$ cat config.mk
export PLATFORM = ihp-sg13g2
export DESIGN_NAME = w5500_tx_writer
export DESIGN_NICKNAME = d
export VERILOG_FILES = /design/src/rtl/w5500_tx_writer.sv
export SDC_FILE = /design/constraint.sdc
export NUM_CORES = 1
export LEC_CHECK = 0
export ABC_AREA = 0
export ABC_CLOCK_PERIOD_IN_PS = 1800
export BUFFER_PORTS_ARGS = -buffer_cell sg13g2_buf_2
export CAP_MARGIN = 0
export CORE_ASPECT_RATIO = 1.5
export CORE_MARGIN = 20
export CORE_UTILIZATION = 56
export CTS_BUF_LIST = sg13g2_buf_8 sg13g2_buf_16
export CTS_CLUSTER_SIZE = 4
export DETAILED_ROUTE_END_ITERATION = 10
export HOLD_SLACK_MARGIN = 0.05
export PLACE_DENSITY_LB_ADDON = 0.05
export RECOVER_POWER = 50
export SETUP_SLACK_MARGIN = 0.15
export SLEW_MARGIN = 10
export SYNTH_ARGS = -nofsm -noshare
export SYNTH_HDL_FRONTEND = slang
export SYNTH_SLANG_ARGS = --single-unit
$ cat constraint.sdc
create_clock -name i_clk -period 1.8 [get_ports i_clk]
set_clock_uncertainty 0.2 [all_clocks]
set_input_delay 0 -clock i_clk [delete_from_list [all_inputs] [get_ports i_clk]]
set_output_delay 0 -clock i_clk [all_outputs]
set_load 0.02 [all_outputs]
$ cat src/rtl/w5500_tx_writer.sv
// w5500_tx_writer: buffers forwarded 16-bit words and commits each packet to a W5500 socket TX buffer over SPI mode 0.
// Optional feature macro W5500_TX_PTR_READ_EN: read Sn_TX_WR from the chip before each packet instead of trusting the local copy.
module w5500_tx_writer #(
  parameter int SCLK_DIV  = 2,
  parameter int SOCKET    = 0,
  parameter int BUF_DEPTH = 16
) (
  input  logic        i_clk,
  input  logic        i_rst,
  input  logic [15:0] i_word,
  input  logic        i_word_valid,
  output logic        o_word_ready,
  input  logic        i_flush,
  output logic        o_busy,
  output logic        o_done,
  output logic        o_spi_sclk,
  output logic        o_spi_mosi,
  output logic        o_spi_cs_n,
  input  logic        i_spi_miso
);
  localparam int AW = $clog2(BUF_DEPTH);
  localparam int CW = AW + 1;
  localparam logic [7:0]  C_TXBUF  = {5'(SOCKET * 4 + 2), 3'b100};
  localparam logic [7:0]  C_REG_WR = {5'(SOCKET * 4 + 1), 3'b100};
  localparam logic [7:0]  C_REG_RD = {5'(SOCKET * 4 + 1), 3'b000};
  localparam logic [15:0] C_HALF   = 16'(SCLK_DIV - 1);
  localparam logic [15:0] C_GAP    = 16'(2 * SCLK_DIV - 1);
  typedef enum logic [3:0] {S_IDLE, S_RD, S_GAPR, S_HDR, S_DATA, S_GAP1, S_PTR, S_GAP2, S_CMD, S_DONE} state_t;
  state_t         r_st;
  logic [15:0]    r_mem [BUF_DEPTH];
  logic [AW-1:0]  r_wr, r_rd;
  logic [AW:0]    r_cnt, r_n;
  logic           r_flush, r_busy, r_done, r_cs_n, r_sclk, r_tail;
  logic [15:0]    r_tx_ptr, r_rx, r_div;
  logic [7:0]     r_sh, r_idx;
  logic [2:0]     r_bit;
  logic           w_wr, w_pop, w_last, w_data_frame;
  logic [7:0]     w_nidx, w_byte, w_last_idx;
  logic [15:0]    w_rd_word, w_new_ptr;
  assign o_word_ready = !r_cnt[AW] && !r_flush && !r_busy;
  assign w_wr         = i_word_valid && o_word_ready;
  assign w_data_frame = r_st == S_HDR || r_st == S_DATA;
  assign w_nidx       = r_idx + 8'd1;
  assign w_rd_word    = r_mem[r_rd];
  assign w_new_ptr    = r_tx_ptr + 16'({r_n, 1'b0});
  assign w_last_idx   = w_data_frame ? 8'({r_n, 1'b0}) + 8'd2 : r_st == S_CMD ? 8'd3 : 8'd4;
  assign w_last       = r_idx == w_last_idx;
  assign w_pop        = r_st == S_DATA && !w_nidx[0];
  assign o_busy       = r_busy;
  assign o_done       = r_done;
  assign o_spi_sclk   = r_sclk;
  assign o_spi_mosi   = r_sh[7];
  assign o_spi_cs_n   = r_cs_n;
  // next byte to shift out in the current frame, selected by frame type and byte index
  always_comb begin
    w_byte = 8'h00;
    if (w_data_frame) w_byte = w_nidx == 8'd1 ? r_tx_ptr[7:0] : w_nidx == 8'd2 ? C_TXBUF : w_nidx[0] ? w_rd_word[15:8] : w_rd_word[7:0];
    else if (r_st == S_PTR) w_byte = w_nidx == 8'd1 ? 8'h24 : w_nidx == 8'd2 ? C_REG_WR : w_nidx == 8'd3 ? w_new_ptr[15:8] : w_new_ptr[7:0];
    else if (r_st == S_CMD) w_byte = w_nidx == 8'd1 ? 8'h01 : w_nidx == 8'd2 ? C_REG_WR : 8'h20;
    else if (r_st == S_RD) w_byte = w_nidx == 8'd1 ? 8'h24 : w_nidx == 8'd2 ? C_REG_RD : 8'h00;
  end
  // FIFO storage; occupancy is tracked by the controller so the array needs no reset
  always_ff @(posedge i_clk) begin
    if (w_wr) r_mem[r_wr] <= i_word;
  end
  // packet controller: FIFO pointers, flush capture and the SPI frame sequencer
  always_ff @(posedge i_clk) begin
    if (i_rst) begin
      r_st <= S_IDLE; r_wr <= '0; r_rd <= '0; r_cnt <= '0; r_n <= '0;
      r_flush <= 1'b0; r_busy <= 1'b0; r_done <= 1'b0; r_cs_n <= 1'b1; r_sclk <= 1'b0; r_tail <= 1'b0;
      r_tx_ptr <= '0; r_rx <= '0; r_div <= '0; r_sh <= '0; r_idx <= '0; r_bit <= '0;
    end else begin
      r_done <= 1'b0;
      if (w_wr) begin r_wr <= r_wr + AW'(1); r_cnt <= r_cnt + CW'(1); end
      if (i_flush && !r_busy) r_flush <= 1'b1;
      case (r_st)
        S_IDLE: if (r_flush) begin
          if (r_cnt == '0) begin r_done <= 1'b1; r_flush <= 1'b0; end
          else begin
            r_n <= r_cnt; r_busy <= 1'b1; r_cs_n <= 1'b0; r_idx <= '0; r_bit <= '0; r_div <= C_HALF;
`ifdef W5500_TX_PTR_READ_EN
            r_st <= S_RD; r_sh <= 8'h00;
`else
            r_st <= S_HDR; r_sh <= r_tx_ptr[15:8];
`endif
          end
        end
        S_RD, S_HDR, S_DATA, S_PTR, S_CMD:
          if (r_div != '0) r_div <= r_div - 16'd1;
          else if (r_tail) begin
            r_tail <= 1'b0; r_cs_n <= 1'b1; r_div <= C_GAP; r_sh <= '0;
            r_st <= r_st == S_RD ? S_GAPR : r_st == S_DATA ? S_GAP1 : r_st == S_PTR ? S_GAP2 : S_DONE;
            if (r_st == S_RD) r_tx_ptr <= r_rx;
          end else if (!r_sclk) begin
            r_sclk <= 1'b1; r_div <= C_HALF;
            if (r_st == S_RD && r_idx >= 8'd3) r_rx <= {r_rx[14:0], i_spi_miso};
          end else begin
            r_sclk <= 1'b0; r_div <= C_HALF;
            if (r_bit != 3'd7) begin r_bit <= r_bit + 3'd1; r_sh <= {r_sh[6:0], 1'b0}; end
            else if (w_last) r_tail <= 1'b1;
            else begin
              r_bit <= '0; r_idx <= w_nidx; r_sh <= w_byte;
              if (r_st == S_HDR && w_nidx == 8'd3) r_st <= S_DATA;
              if (w_pop) begin r_rd <= r_rd + AW'(1); r_cnt <= r_cnt - CW'(1); end
            end
          end
        S_GAPR, S_GAP1, S_GAP2:
          if (r_div != '0) r_div <= r_div - 16'd1;
          else begin
            r_cs_n <= 1'b0; r_idx <= '0; r_bit <= '0; r_div <= C_HALF;
            r_sh <= r_st == S_GAPR ? r_tx_ptr[15:8] : 8'h00;
            r_st <= r_st == S_GAPR ? S_HDR : r_st == S_GAP1 ? S_PTR : S_CMD;
          end
        S_DONE: begin
          r_tx_ptr <= w_new_ptr; r_done <= 1'b1; r_busy <= 1'b0; r_flush <= 1'b0; r_st <= S_IDLE;
        end
        default: r_st <= S_IDLE;
      endcase
    end
  end
endmodule

==> metrics.md, run 1 <==
| Metric | Value |
|---|---|
| Status | `finished with violations` |
| Failing checks | `max-fanout violations, negative setup slack` |
| Post-synthesis xor/xnor area fraction | `1.680%` |
| Hold_ws | `0.09097 ns` |
| Final TNS setup | `-0.5356 ns` |
| Distinct cells, synth | `35` |
| Actual slew at the worst max-slew pin | `0.3044 ns` |
| Seq/Total Area, Yosys | `51.62%` |
| DP Cell Count | `2091` |
| WS Path Type | `flip-flop to flip-flop` |
| IO buf count | `26` |
| Overflow after GRT | `0` |
| Initial antenna violation count | `0` |
| Dpl ws | `-0.1045 ns` |
| Die Width | `240.3 um` |
| First-pass GRT wire length | `105.8 mm` |
| Post-synthesis simple-gate area fraction | `11.13%` |
| RSZ-0062 raised after global routing | `true` |
| F_max | `0.5334 GHz` |
| Ys Warns | `1` |
| Initial core utilization | `57.23%` |
| Maximum vdd drop | `10280 uV` |
| Dpl hpwl | `50.94 mm` |
| Die Ht | `340.4 um` |
| Clk Latency, worst-skew pair | `0.33 ns` |
| Initial drt markers | `957` |
| Rel. slew slack | `87.86%` |
| Ranking of synthesized cells by area | `dfrbpq_1 52%, mux2_1 15%, mux4_1 8.0%, buf_1 2.8%, nand2_1 2.1%` |
| Final WL | `71.22 mm` |
| Clock buffer count from CTS | `106` |
| Mux contribution to synthesized area | `23.32%` |
| Worst setup margin | `-0.07463 ns` |
| CTS tree | `built` |
| Clock sinks | `355` |
| Remaining antenna violation count | `0` |
| Max cap viols | `0` |
| DR pass1 iterations | `5` |
| Synth area leader | `dfrbpq_1` |
| Placer Congestion | `0.5328` |
| Endpoints failing setup | `20` |
| Min cycle time layout | `1.875 ns` |
| Compound-Gate Fraction of Synth Area | `6.417%` |
| Worst setup SP type | `flip-flop` |
| Mapped cell area | `33690 um^2` |
| Synthesized area per cell | `20.72 um^2` |
| Total core area | `58870 um^2` |
| Nets | `2359` |
| WL Metal4 | `5.260 mm` |
| Worst-path maximum fanout | `4` |
| Max-fanout violation count | `1` |
| CP arrival | `1.88 ns` |
| CP Capture Type | `flip-flop` |
| Clock root buffer | `buf_16` |
| Crit share post-route | `104.1%` |
| Synthesis-stage register bit count | `355` |
| Vias | `14480` |
| LEAKAGE | `1256 nW` |
| Post-Layout Cell Count | `2344` |
| CTS Buffer Depth | `3` |
| Gate Count Post-Synth | `1626` |
| # diodes | `0` |
| Hold WC Path Type | `input port to flip-flop` |
| GRT Util Overall | `11.21%` |
| Routed Metal2 length | `40.84 mm` |
| Largest net degree at the start of global routing | `17` |
| Max H-tree Level | `4` |
| Area Overhead vs Synth | `34.34%` |
| Share of cells above drive strength 1 | `17.49%` |
| P per Cell Area | `640.2 nW/um^2` |
| Yosys top cell area share | `51.62%` |
| CTS clk-pin slew, worst paths | `0.02 ns` |
| Vias in the first global route | `14340` |
| Per-cell routed wire length | `30.38 um` |
| Ys flop type | `dfrbpq_1` |
| # DRC | `0` |
| Vias/cell | `6.177` |
| Row count | `78` |
| Ports | `27` |
| TAP cells | `0` |
| Final hold vios | `0` |
| Crit path required time | `1.80 ns` |
| Pins Over Slew Limit | `0` |
| Metal3 WL | `25.12 mm` |
| Main combinational cell family by area after synthesis | `multiplexers` |
| Die footprint | `81790 um^2` |
-- routing by layer --
metal / up-vias / track usage [%] / part of all wire [%]
Metal1: 7201 / - / -
Metal2: 6706 / 31.34 / 57
Metal3: 569 / 14.34 / 35
Metal4: 4 / 1.099 / 7.4
Metal5: - / 0 / 0.0056
-- cell families after synthesis --
logic type                count (synthesis)
and+or+nand+nor                         424
DFF                                     355
muxes                                   355
other                                     1
AOI/OAI and AO/OA                       215
xor gates and xnor gates                 39
buffers and inverters                   237
-- cells in the final DEF, fill, tap and decap left out, types with 5 or more instances in the layout --
cell type,n
buf_16,119
dfrbpq_2,16
or3_1,9
buf_2,82
a21o_1,16
or4_1,10
o21ai_1,78
dfrbpq_1,339
xnor2_1,28
nor2b_2,7
buf_8,57
and3_1,5
nor2b_1,16
mux4_1,71
mux2_1,281
nor2_1,85
a21oi_2,28
a21oi_1,49
and2_1,17
nand2_1,70
or2_1,14
nand4_1,14
buf_1,256
xor2_1,11
tiehi,355
nand2b_1,26
nor3_1,35
and4_1,6
inv_1,24
nand3b_1,10
a22oi_1,24
nor4_2,8
buf_4,22
a221oi_1,18
nand2_2,29
dlygate4sd3_1,38
nor2_2,15
nor3_2,9
nand3_1,25
-- path summary, 6_finish.rpt --
kind	startpoint	endpoint	slack (ns)	depth (start not counted)
worst min-delay path	i_word[0]	r_mem[13][0]$_DFFE_PP_	0.09	3
worst max-delay path	r_div[8]$_SDFFE_PP0P_	r_st[2]$_SDFFE_PP0P_	-0.07	11
worst min register to register	r_div[15]$_SDFFE_PP0P_	r_div[15]$_SDFFE_PP0P_	0.10	1
worst max register to register	r_div[8]$_SDFFE_PP0P_	r_st[2]$_SDFFE_PP0P_	-0.07	11
-- registers in the layout, indices dropped and copies added, names as in the netlist, 3 cells and up, named ones only --
signal,flops
r_cnt,5
r_rd,4
r_idx,8
r_bit,3
r_rx,16
r_mem,256
r_n,5
r_wr,4
r_tx_ptr,16
r_sh,8
r_div,16
r_st,4
-- cell usage after synthesis (19+ instances only) --
| cell | number |
|---|---|
| nand2_1 | 99 |
| buf_1 | 128 |
| a22oi_1 | 24 |
| a21oi_1 | 76 |
| nand3_1 | 25 |
| and2_1 | 19 |
| buf_2 | 69 |
| xnor2_1 | 28 |
| nor2b_1 | 23 |
| o21ai_1 | 78 |
| dfrbpq_1 | 355 |
| nor2_1 | 99 |
| inv_1 | 24 |
| mux2_1 | 284 |
| nor3_1 | 41 |
| mux4_1 | 71 |
| nand2b_1 | 28 |
-- stage by stage --
stage               utilization, %  cell area (um^2)  total power [mW]
finish                       76.88             45260             28.98
global placement             63.94             37640             15.61
detailed placement           63.94             37640             15.70
floorplan                        -             36470             14.89
CTS                          75.44             44410             28.57
global route                 76.88             45260             29.77
-- cell type report --
type | instances | area, um^2
Inverter | 26 | 147.0
Sequential cell | 355 | 17420
Clock inverter | 1 | 5.443
Multi-Input combinational cell | 1033 | 14830
Timing Repair Buffer | 461 | 5158
Tie cell | 355 | 2576
Clock buffer | 113 | 5126
Fill cell | 2245 | 13610
-- power breakdown --
group	total [mW]	internal, mW	switching (mW)
sequential	12.3	12.0	0.350
clock	12.3	9.07	3.23
combinational	4.35	2.29	2.06
total	29.0	23.3	5.64
-- worst max-delay path: stages, from the launching register on --
cell and delay [ns]:
dfrbpq_1 0.18, nor4_2 0.14, nand2b_1 0.13, or4_1 0.29, buf_2 0.12, a21oi_2 0.07
and4_1 0.15, a21o_2 0.14, buf_1 0.08, buf_1 0.07, nand4_1 0.09, a21oi_1 0.09
-- what timing repair did --
item,4_1_cts,5_1_grt
hold buffers,36,2
setup buffers,58,43
setup endpoints to repair,250,288
resized for setup,110,115
hold endpoints to repair,319,2
pin swaps,62,58
Note: power is estimated with default switching activity, not from simulation.
==> run 2: changes to the inputs <==
--- a/config.mk
+++ b/config.mk
@@ -16,9 +16,10 @@
 export CTS_CLUSTER_SIZE = 4
 export DETAILED_ROUTE_END_ITERATION = 10
 export HOLD_SLACK_MARGIN = 0.05
-export PLACE_DENSITY_LB_ADDON = 0.05
+export PLACE_DENSITY = 0.84
 export RECOVER_POWER = 50
 export SETUP_SLACK_MARGIN = 0.15
+export SKIP_LAST_GASP = 1
 export SLEW_MARGIN = 10
 export SYNTH_ARGS = -nofsm -noshare
 export SYNTH_HDL_FRONTEND = slang
==> metrics.md, run 2 (synthesized netlist as in run 1, its figures left out) <==
| Metric | Value |
|---|---|
| Max H-tree Level | `4` |
| DP Cell Count | `2063` |
| Pins Over Slew Limit | `0` |
| Vias | `16140` |
| Vias/cell | `6.976` |
| Crit path required time | `1.80 ns` |
| Min-Delay Endpoint | `r_mem[0][6]$_DFFE_PP_` |
| Max-fanout violation count | `1` |
| Clock sinks | `355` |
| WS Path Type | `flip-flop to flip-flop` |
| Reg-to-reg endpoint | `r_sh[4]$_SDFFE_PP0P_` |
| Most frequent cells in the layout | `355 x tiehi, 334 x dfrbpq_1, 283 x mux2_1` |
| # diodes | `0` |
| Clk Latency, worst-skew pair | `0.34 ns` |
| RSZ-0062 raised after global routing | `true` |
| CP startpoint | `r_st[2]$_SDFFE_PP0P_` |
| Share of cells above drive strength 1 | `17.68%` |
| Commonest non-fill, non-tap cell in the layout | `tiehi` |
| Placer Congestion | `0.5423` |
| NetSw | `6.133 mW` |
| Crit share post-route | `109.7%` |
| Worst-path maximum fanout | `8` |
| Actual slew at the worst max-slew pin | `0.2921 ns` |
| Initial core utilization | `57.23%` |
| Min cycle time layout | `1.975 ns` |
| Clk pwr share | `42.6%` |
| Worst path max stage delay | `0.22 ns` |
| Clock root buffer | `buf_16` |
| Initial drt markers | `1787` |
| Rel. slew slack | `88.35%` |
| Nets | `2328` |
| DR pass1 iterations | `5` |
| Die Ht | `340.4 um` |
| Worst reg2reg path depth | `12` |
| F_max | `0.5063 GHz` |
| TAP cells | `0` |
| Total area of sequential cells | `17430 um^2` |
| Status | `finished with violations` |
| GRT Util Overall | `12.85%` |
| CTS tree | `built` |
| P per Cell Area | `653.8 nW/um^2` |
| Maximum vdd drop | `12960 uV` |
| Logic pwr share | `15.1%` |
| Die footprint | `81790 um^2` |
| CP Capture Type | `flip-flop` |
| LEAKAGE | `1323 nW` |
| Slowest stage cell, crit path | `and4_2` |
| Post-Place Cell Area | `37240 um^2` |
| Flop2flop setup slack | `-0.17 ns` |
| Largest net degree at the start of global routing | `17` |
| Hold WC Path Type | `input port to flip-flop` |
| Worst setup SP type | `flip-flop` |
| # DRC | `0` |
| CTS clk-pin slew, worst paths | `0.02 ns` |
| Critical path buffer and inverter count | `4` |
| Worst setup margin | `-0.1750 ns` |
| Sw Share | `20.88%` |
| Die Width | `240.3 um` |
| Vias in the first global route | `15130` |
| Per-cell routed wire length | `37.23 um` |
| Fillers | `1990` |
| First-pass GRT wire length | `119.8 mm` |
| Clock buffer count from CTS | `106` |
| Initial antenna violation count | `0` |
| Largest register FFs | `256` |
| Endpoints failing setup | `95` |
| Pint | `23.24 mW` |
| IO buf count | `26` |
| Post-layout instance area | `44930 um^2` |
| Ports | `27` |
| Final core occ | `76.31%` |
| Final TNS setup | `-5.033 ns` |
| CP delay by family, top | `compound AO/OA/AOI/OAI gates` |
| Sequential fraction of design power | `42.3%` |
| Hold_ws | `0.09962 ns` |
| Row count | `78` |
| Final WL | `86.12 mm` |
| Hold path cells | `3` |
| Dpl hpwl | `49.18 mm` |
| Worst Hold Launch | `i_word[6]` |
| Post-Layout Cell Count | `2313` |
| Failing checks | `max-fanout violations, negative setup slack` |
| Most used cell, CP | `buf_8` |
| CTS Buffer Depth | `3` |
| Area Overhead vs Synth | `33.35%` |
| Final hold vios | `0` |
| Most flops, register | `r_mem` |
| CP arrival | `1.98 ns` |
| Critical path, cell by cell | `nor2b_2, a22oi_1, buf_8, mux2_1, a22oi_1, and4_2, a21oi_2, buf_8, buf_1, buf_8, o21ai_1, a21oi_2` |
| Max cap viols | `0` |
| Critical R2R Launch | `r_st[2]$_SDFFE_PP0P_` |
| Overflow after GRT | `0` |
| Total core area | `58870 um^2` |
| Area of the multi-input gates | `14850 um^2` |
| Remaining antenna violation count | `0` |
## run 2: changes by cell type in the layout (fill, tap and decap cells not counted), moves of 15 or more
cell / before / now
buf_1: 256 / 236
nand2_1: 70 / 85
nand2_2: 29 / 14
nor2_1: 85 / 64
nor2_2: 15 / 36
## run 2: how the worst max path moves through the flow
stage,endpoint,cells after the start
floorplan,r_bit[0]$_SDFFE_PP0P_,13
global placement,r_idx[7]$_SDFFE_PP0P_,9
detailed placement,r_sh[5]$_SDFFE_PP0P_,9
CTS,r_sh[5]$_SDFFE_PP0P_,9
global route,r_sh[4]$_SDFFE_PP0P_,11
finish,r_sh[4]$_SDFFE_PP0P_,12
## run 2: timing repair
item / 4_1_cts / 5_1_grt
setup endpoints to repair: 335 / 278
hold buffers: 31 / 3
endpoints found under the hold margin: 314 / 5
resized for setup: 150 / 96
setup buffers: 54 / 48
pin swaps: 69 / 47
## run 2: layout make-up
| type | instances | area share [%] |
|---|---|---|
| timing repair buffer | 430 | 10.67 |
| tie | 355 | 5.735 |
| inverter | 26 | 0.3231 |
| clock inverter | 1 | 0.01212 |
| multi-input combinational | 1033 | 33.06 |
| clock buffer | 113 | 11.41 |
| sequential | 355 | 38.79 |
## run 2: layer usage
metal	GRT usage (%)	part of all wire [%]	routed length [um]
Metal5	0	0.16	135
Metal4	2.234	13	11230
Metal3	15.31	34	29050
Metal2	36.38	53	45700
## run 2: power groups by stage
stage               logic (mW)  clock network, mW  registers, mW
finish                    4.44               12.5           12.4
global route              4.69               12.8           12.5
CTS                       3.79               12.4           12.4
detailed placement        3.24                  0           12.4
global placement          3.15                  0           12.3
floorplan                 2.64                  0           12.3
## run 2: worst min-delay path, delay by kind of cell
kind	cells	cell delay (ns)
buffers and inverters	2	0.45
multiplexers	1	0.11
## run 2: through the flow
step | total power [mW] | setup slack, ns
2_1_floorplan | 14.89 | 0.03224
3_3_place_gp | 15.50 | -0.009483
3_5_place_dp | 15.63 | -0.08817
4_1_cts | 28.55 | -0.01405
5_1_grt | 29.97 | -0.2483
6_report | 29.38 | -0.1750
==> run 3: changes to the inputs <==
--- a/config.mk
+++ b/config.mk
@@ -9,14 +9,16 @@
 export ABC_CLOCK_PERIOD_IN_PS = 1800
 export BUFFER_PORTS_ARGS = -buffer_cell sg13g2_buf_2
 export CAP_MARGIN = 0
+export CELL_PAD_IN_SITES_DETAIL_PLACEMENT = 0
+export CELL_PAD_IN_SITES_GLOBAL_PLACEMENT = 1
 export CORE_ASPECT_RATIO = 1.5
 export CORE_MARGIN = 20
-export CORE_UTILIZATION = 56
+export CORE_UTILIZATION = 48
 export CTS_BUF_LIST = sg13g2_buf_8 sg13g2_buf_16
 export CTS_CLUSTER_SIZE = 4
 export DETAILED_ROUTE_END_ITERATION = 10
 export HOLD_SLACK_MARGIN = 0.05
-export PLACE_DENSITY = 0.84
+export PLACE_DENSITY = 0.85
 export RECOVER_POWER = 50
 export SETUP_SLACK_MARGIN = 0.15
 export SKIP_LAST_GASP = 1
==> metrics.md, run 3 (synthesized netlist as in run 1, its figures left out) <==
| Metric | Value |
|---|---|
| WS Path Type | `flip-flop to flip-flop` |
| Rel. slew slack | `88.53%` |
| Slowest stage cell, crit path | `and4_2` |
| Max-fanout violation count | `1` |
| LEAKAGE | `1933 nW` |
| Failing checks | `max-fanout violations, negative setup slack` |
| Most frequent cells in the layout | `355 x tiehi, 334 x dfrbpq_1, 281 x mux2_1` |
| Initial drt markers | `793` |
| Clock root buffer | `buf_16` |
| CP arrival | `1.80 ns` |
| Max H-tree Level | `4` |
| Endpoints failing setup | `2` |
| Die footprint | `93420 um^2` |
| Clock sinks | `355` |
| CTS Buffer Depth | `3` |
| Pint | `23.11 mW` |
| F_max | `0.5528 GHz` |
| Area of the multi-input gates | `14770 um^2` |
| Share of cells above drive strength 1 | `16.54%` |
| Final hold vios | `0` |
| Dpl hpwl | `50.25 mm` |
| Power consumption | `28.73 mW` |
| Status | `finished with violations` |
| Commonest non-fill, non-tap cell in the layout | `tiehi` |
| Worst-path maximum fanout | `6` |
| Nets | `2325` |
| Worst setup margin | `-0.008930 ns` |
| Crit share post-route | `100.5%` |
| Vias in the first global route | `14430` |
| Die Ht | `364.5 um` |
| Dpl ws | `-0.1685 ns` |
| Critical path, cell by cell | `buf_1, nand3_1, a221oi_1, and4_1, and4_2, a21oi_2, buf_2, mux2_1, o21ai_1` |
| Final TNS setup | `-0.01024 ns` |
| NetSw | `5.615 mW` |
| TAP cells | `0` |
| Initial antenna violation count | `0` |
| Pins Over Slew Limit | `0` |
| Final core occ | `64.59%` |
| Initial core utilization | `48.55%` |
| IO buf count | `26` |
| Post-Place Cell Area | `37760 um^2` |
| Per-cell routed wire length | `30.57 um` |
| Remaining antenna violation count | `0` |
| Max cap viols | `0` |
| First-pass GRT wire length | `106.3 mm` |
| Final WL | `70.62 mm` |
| RSZ-0062 raised after global routing | `true` |
| P per Cell Area | `640.9 nW/um^2` |
| Sequential fraction of design power | `42.9%` |
| DR pass1 iterations | `4` |
| CP Capture Type | `flip-flop` |
| Min cycle time layout | `1.809 ns` |
| Sw Share | `19.54%` |
| Vias | `14290` |
| Overflow after GRT | `0` |
| Actual slew at the worst max-slew pin | `0.2876 ns` |
| CTS tree | `built` |
| Fillers | `3091` |
| Clock buffer count from CTS | `106` |
| # DRC | `0` |
| Total area of sequential cells | `17430 um^2` |
| Die Width | `256.3 um` |
| Ports | `27` |
| CTS clk-pin slew, worst paths | `0.02 ns` |
| Post-Layout Cell Count | `2310` |
| Logic pwr share | `14.1%` |
| GRT Util Overall | `9.861%` |
| Placer Congestion | `0.4751` |
| Worst setup SP type | `flip-flop` |
| Most flops, register | `r_mem` |
| Maximum vdd drop | `9746 uV` |
| # diodes | `0` |
| Crit path required time | `1.79 ns` |
| Hold WC Path Type | `input port to flip-flop` |
| Hold_ws | `0.08558 ns` |
| Clk Latency, worst-skew pair | `0.33 ns` |
| Largest net degree at the start of global routing | `17` |
| Clk pwr share | `43.0%` |
| Row count | `85` |
| Largest register FFs | `256` |
| Area Overhead vs Synth | `33.04%` |
| Post-layout instance area | `44820 um^2` |
| Worst path max stage delay | `0.24 ns` |
| Total core area | `69400 um^2` |
| Vias/cell | `6.187` |
| DP Cell Count | `2091` |
run 3: cell count changes in the layout (fill, tap and decap cells not counted), moves of 5 or more:
cell	previous run	this run
buf_1	236	250
buf_2	77	65
dlygate4sd3_1	34	29
nand2_1	85	75
nand2_2	14	24
nor2_1	64	87
nor2_2	36	13
run 3: cell type report:
| class | instances | area share [%] |
|---|---|---|
| sequential | 355 | 38.88 |
| multi-input combinational | 1033 | 32.96 |
| clock buffer | 113 | 11.43 |
| timing repair buffer | 427 | 10.64 |
| tie | 355 | 5.748 |
| inverter | 26 | 0.3238 |
| clock inverter | 1 | 0.01214 |
run 3: worst paths after layout:
kind / to / from / slack (ns) / cells after the start
setup reg to reg: r_sh[5]$_SDFFE_PP0P_ / r_n[1]$_SDFFE_PP0P_ / -0.009 / 9
setup / recovery: r_sh[5]$_SDFFE_PP0P_ / r_n[1]$_SDFFE_PP0P_ / -0.009 / 9
hold / removal: r_mem[10][2]$_DFFE_PP_ / i_word[2] / 0.09 / 3
hold reg to reg: r_div[15]$_SDFFE_PP0P_ / r_div[15]$_SDFFE_PP0P_ / 0.11 / 1
run 3: layer usage:
metal / GRT usage (%) / share of wire (%) / vias to the layer above / wire (um)
Metal1: - / - / 7140 / -
Metal2: 27.30 / 58 / 6670 / 40870
Metal3: 13.18 / 37 / 479 / 26070
Metal4: 0.5474 / 5.2 / 2 / 3669
Metal5: 0 / 0.0085 / - / 6
run 3: repair_timing:
action | 4_1_cts | 5_1_grt
endpoints found under the hold margin | 317 | 0
setup buffers | 29 | 47
pin swaps | 35 | 47
gates resized for setup | 64 | 146
endpoints found under the setup margin | 182 | 288
gates cloned | 0 | 0
hold buffers | 29 | 0
run 3: critical path, delay by kind of cell (launching register included):
| kind | cells | cell delay [ns] |
|---|---|---|
| muxes | 1 | 0.14 |
| DFF | 1 | 0.22 |
| buffers and inverters | 2 | 0.21 |
| and+or+nand+nor | 3 | 0.58 |
| AOI/OAI and AO/OA | 3 | 0.33 |
run 3: power groups by stage:
stage                     clock, mW  combinational [mW]  sequential [mW]
final                          12.4                4.04             12.3
after global routing           12.7                4.36             12.4
after CTS                      12.4                3.58             12.3
after detailed placement          0                3.33             12.4
after global placement            0                3.28             12.4
after floorplan                   0                2.64             12.3
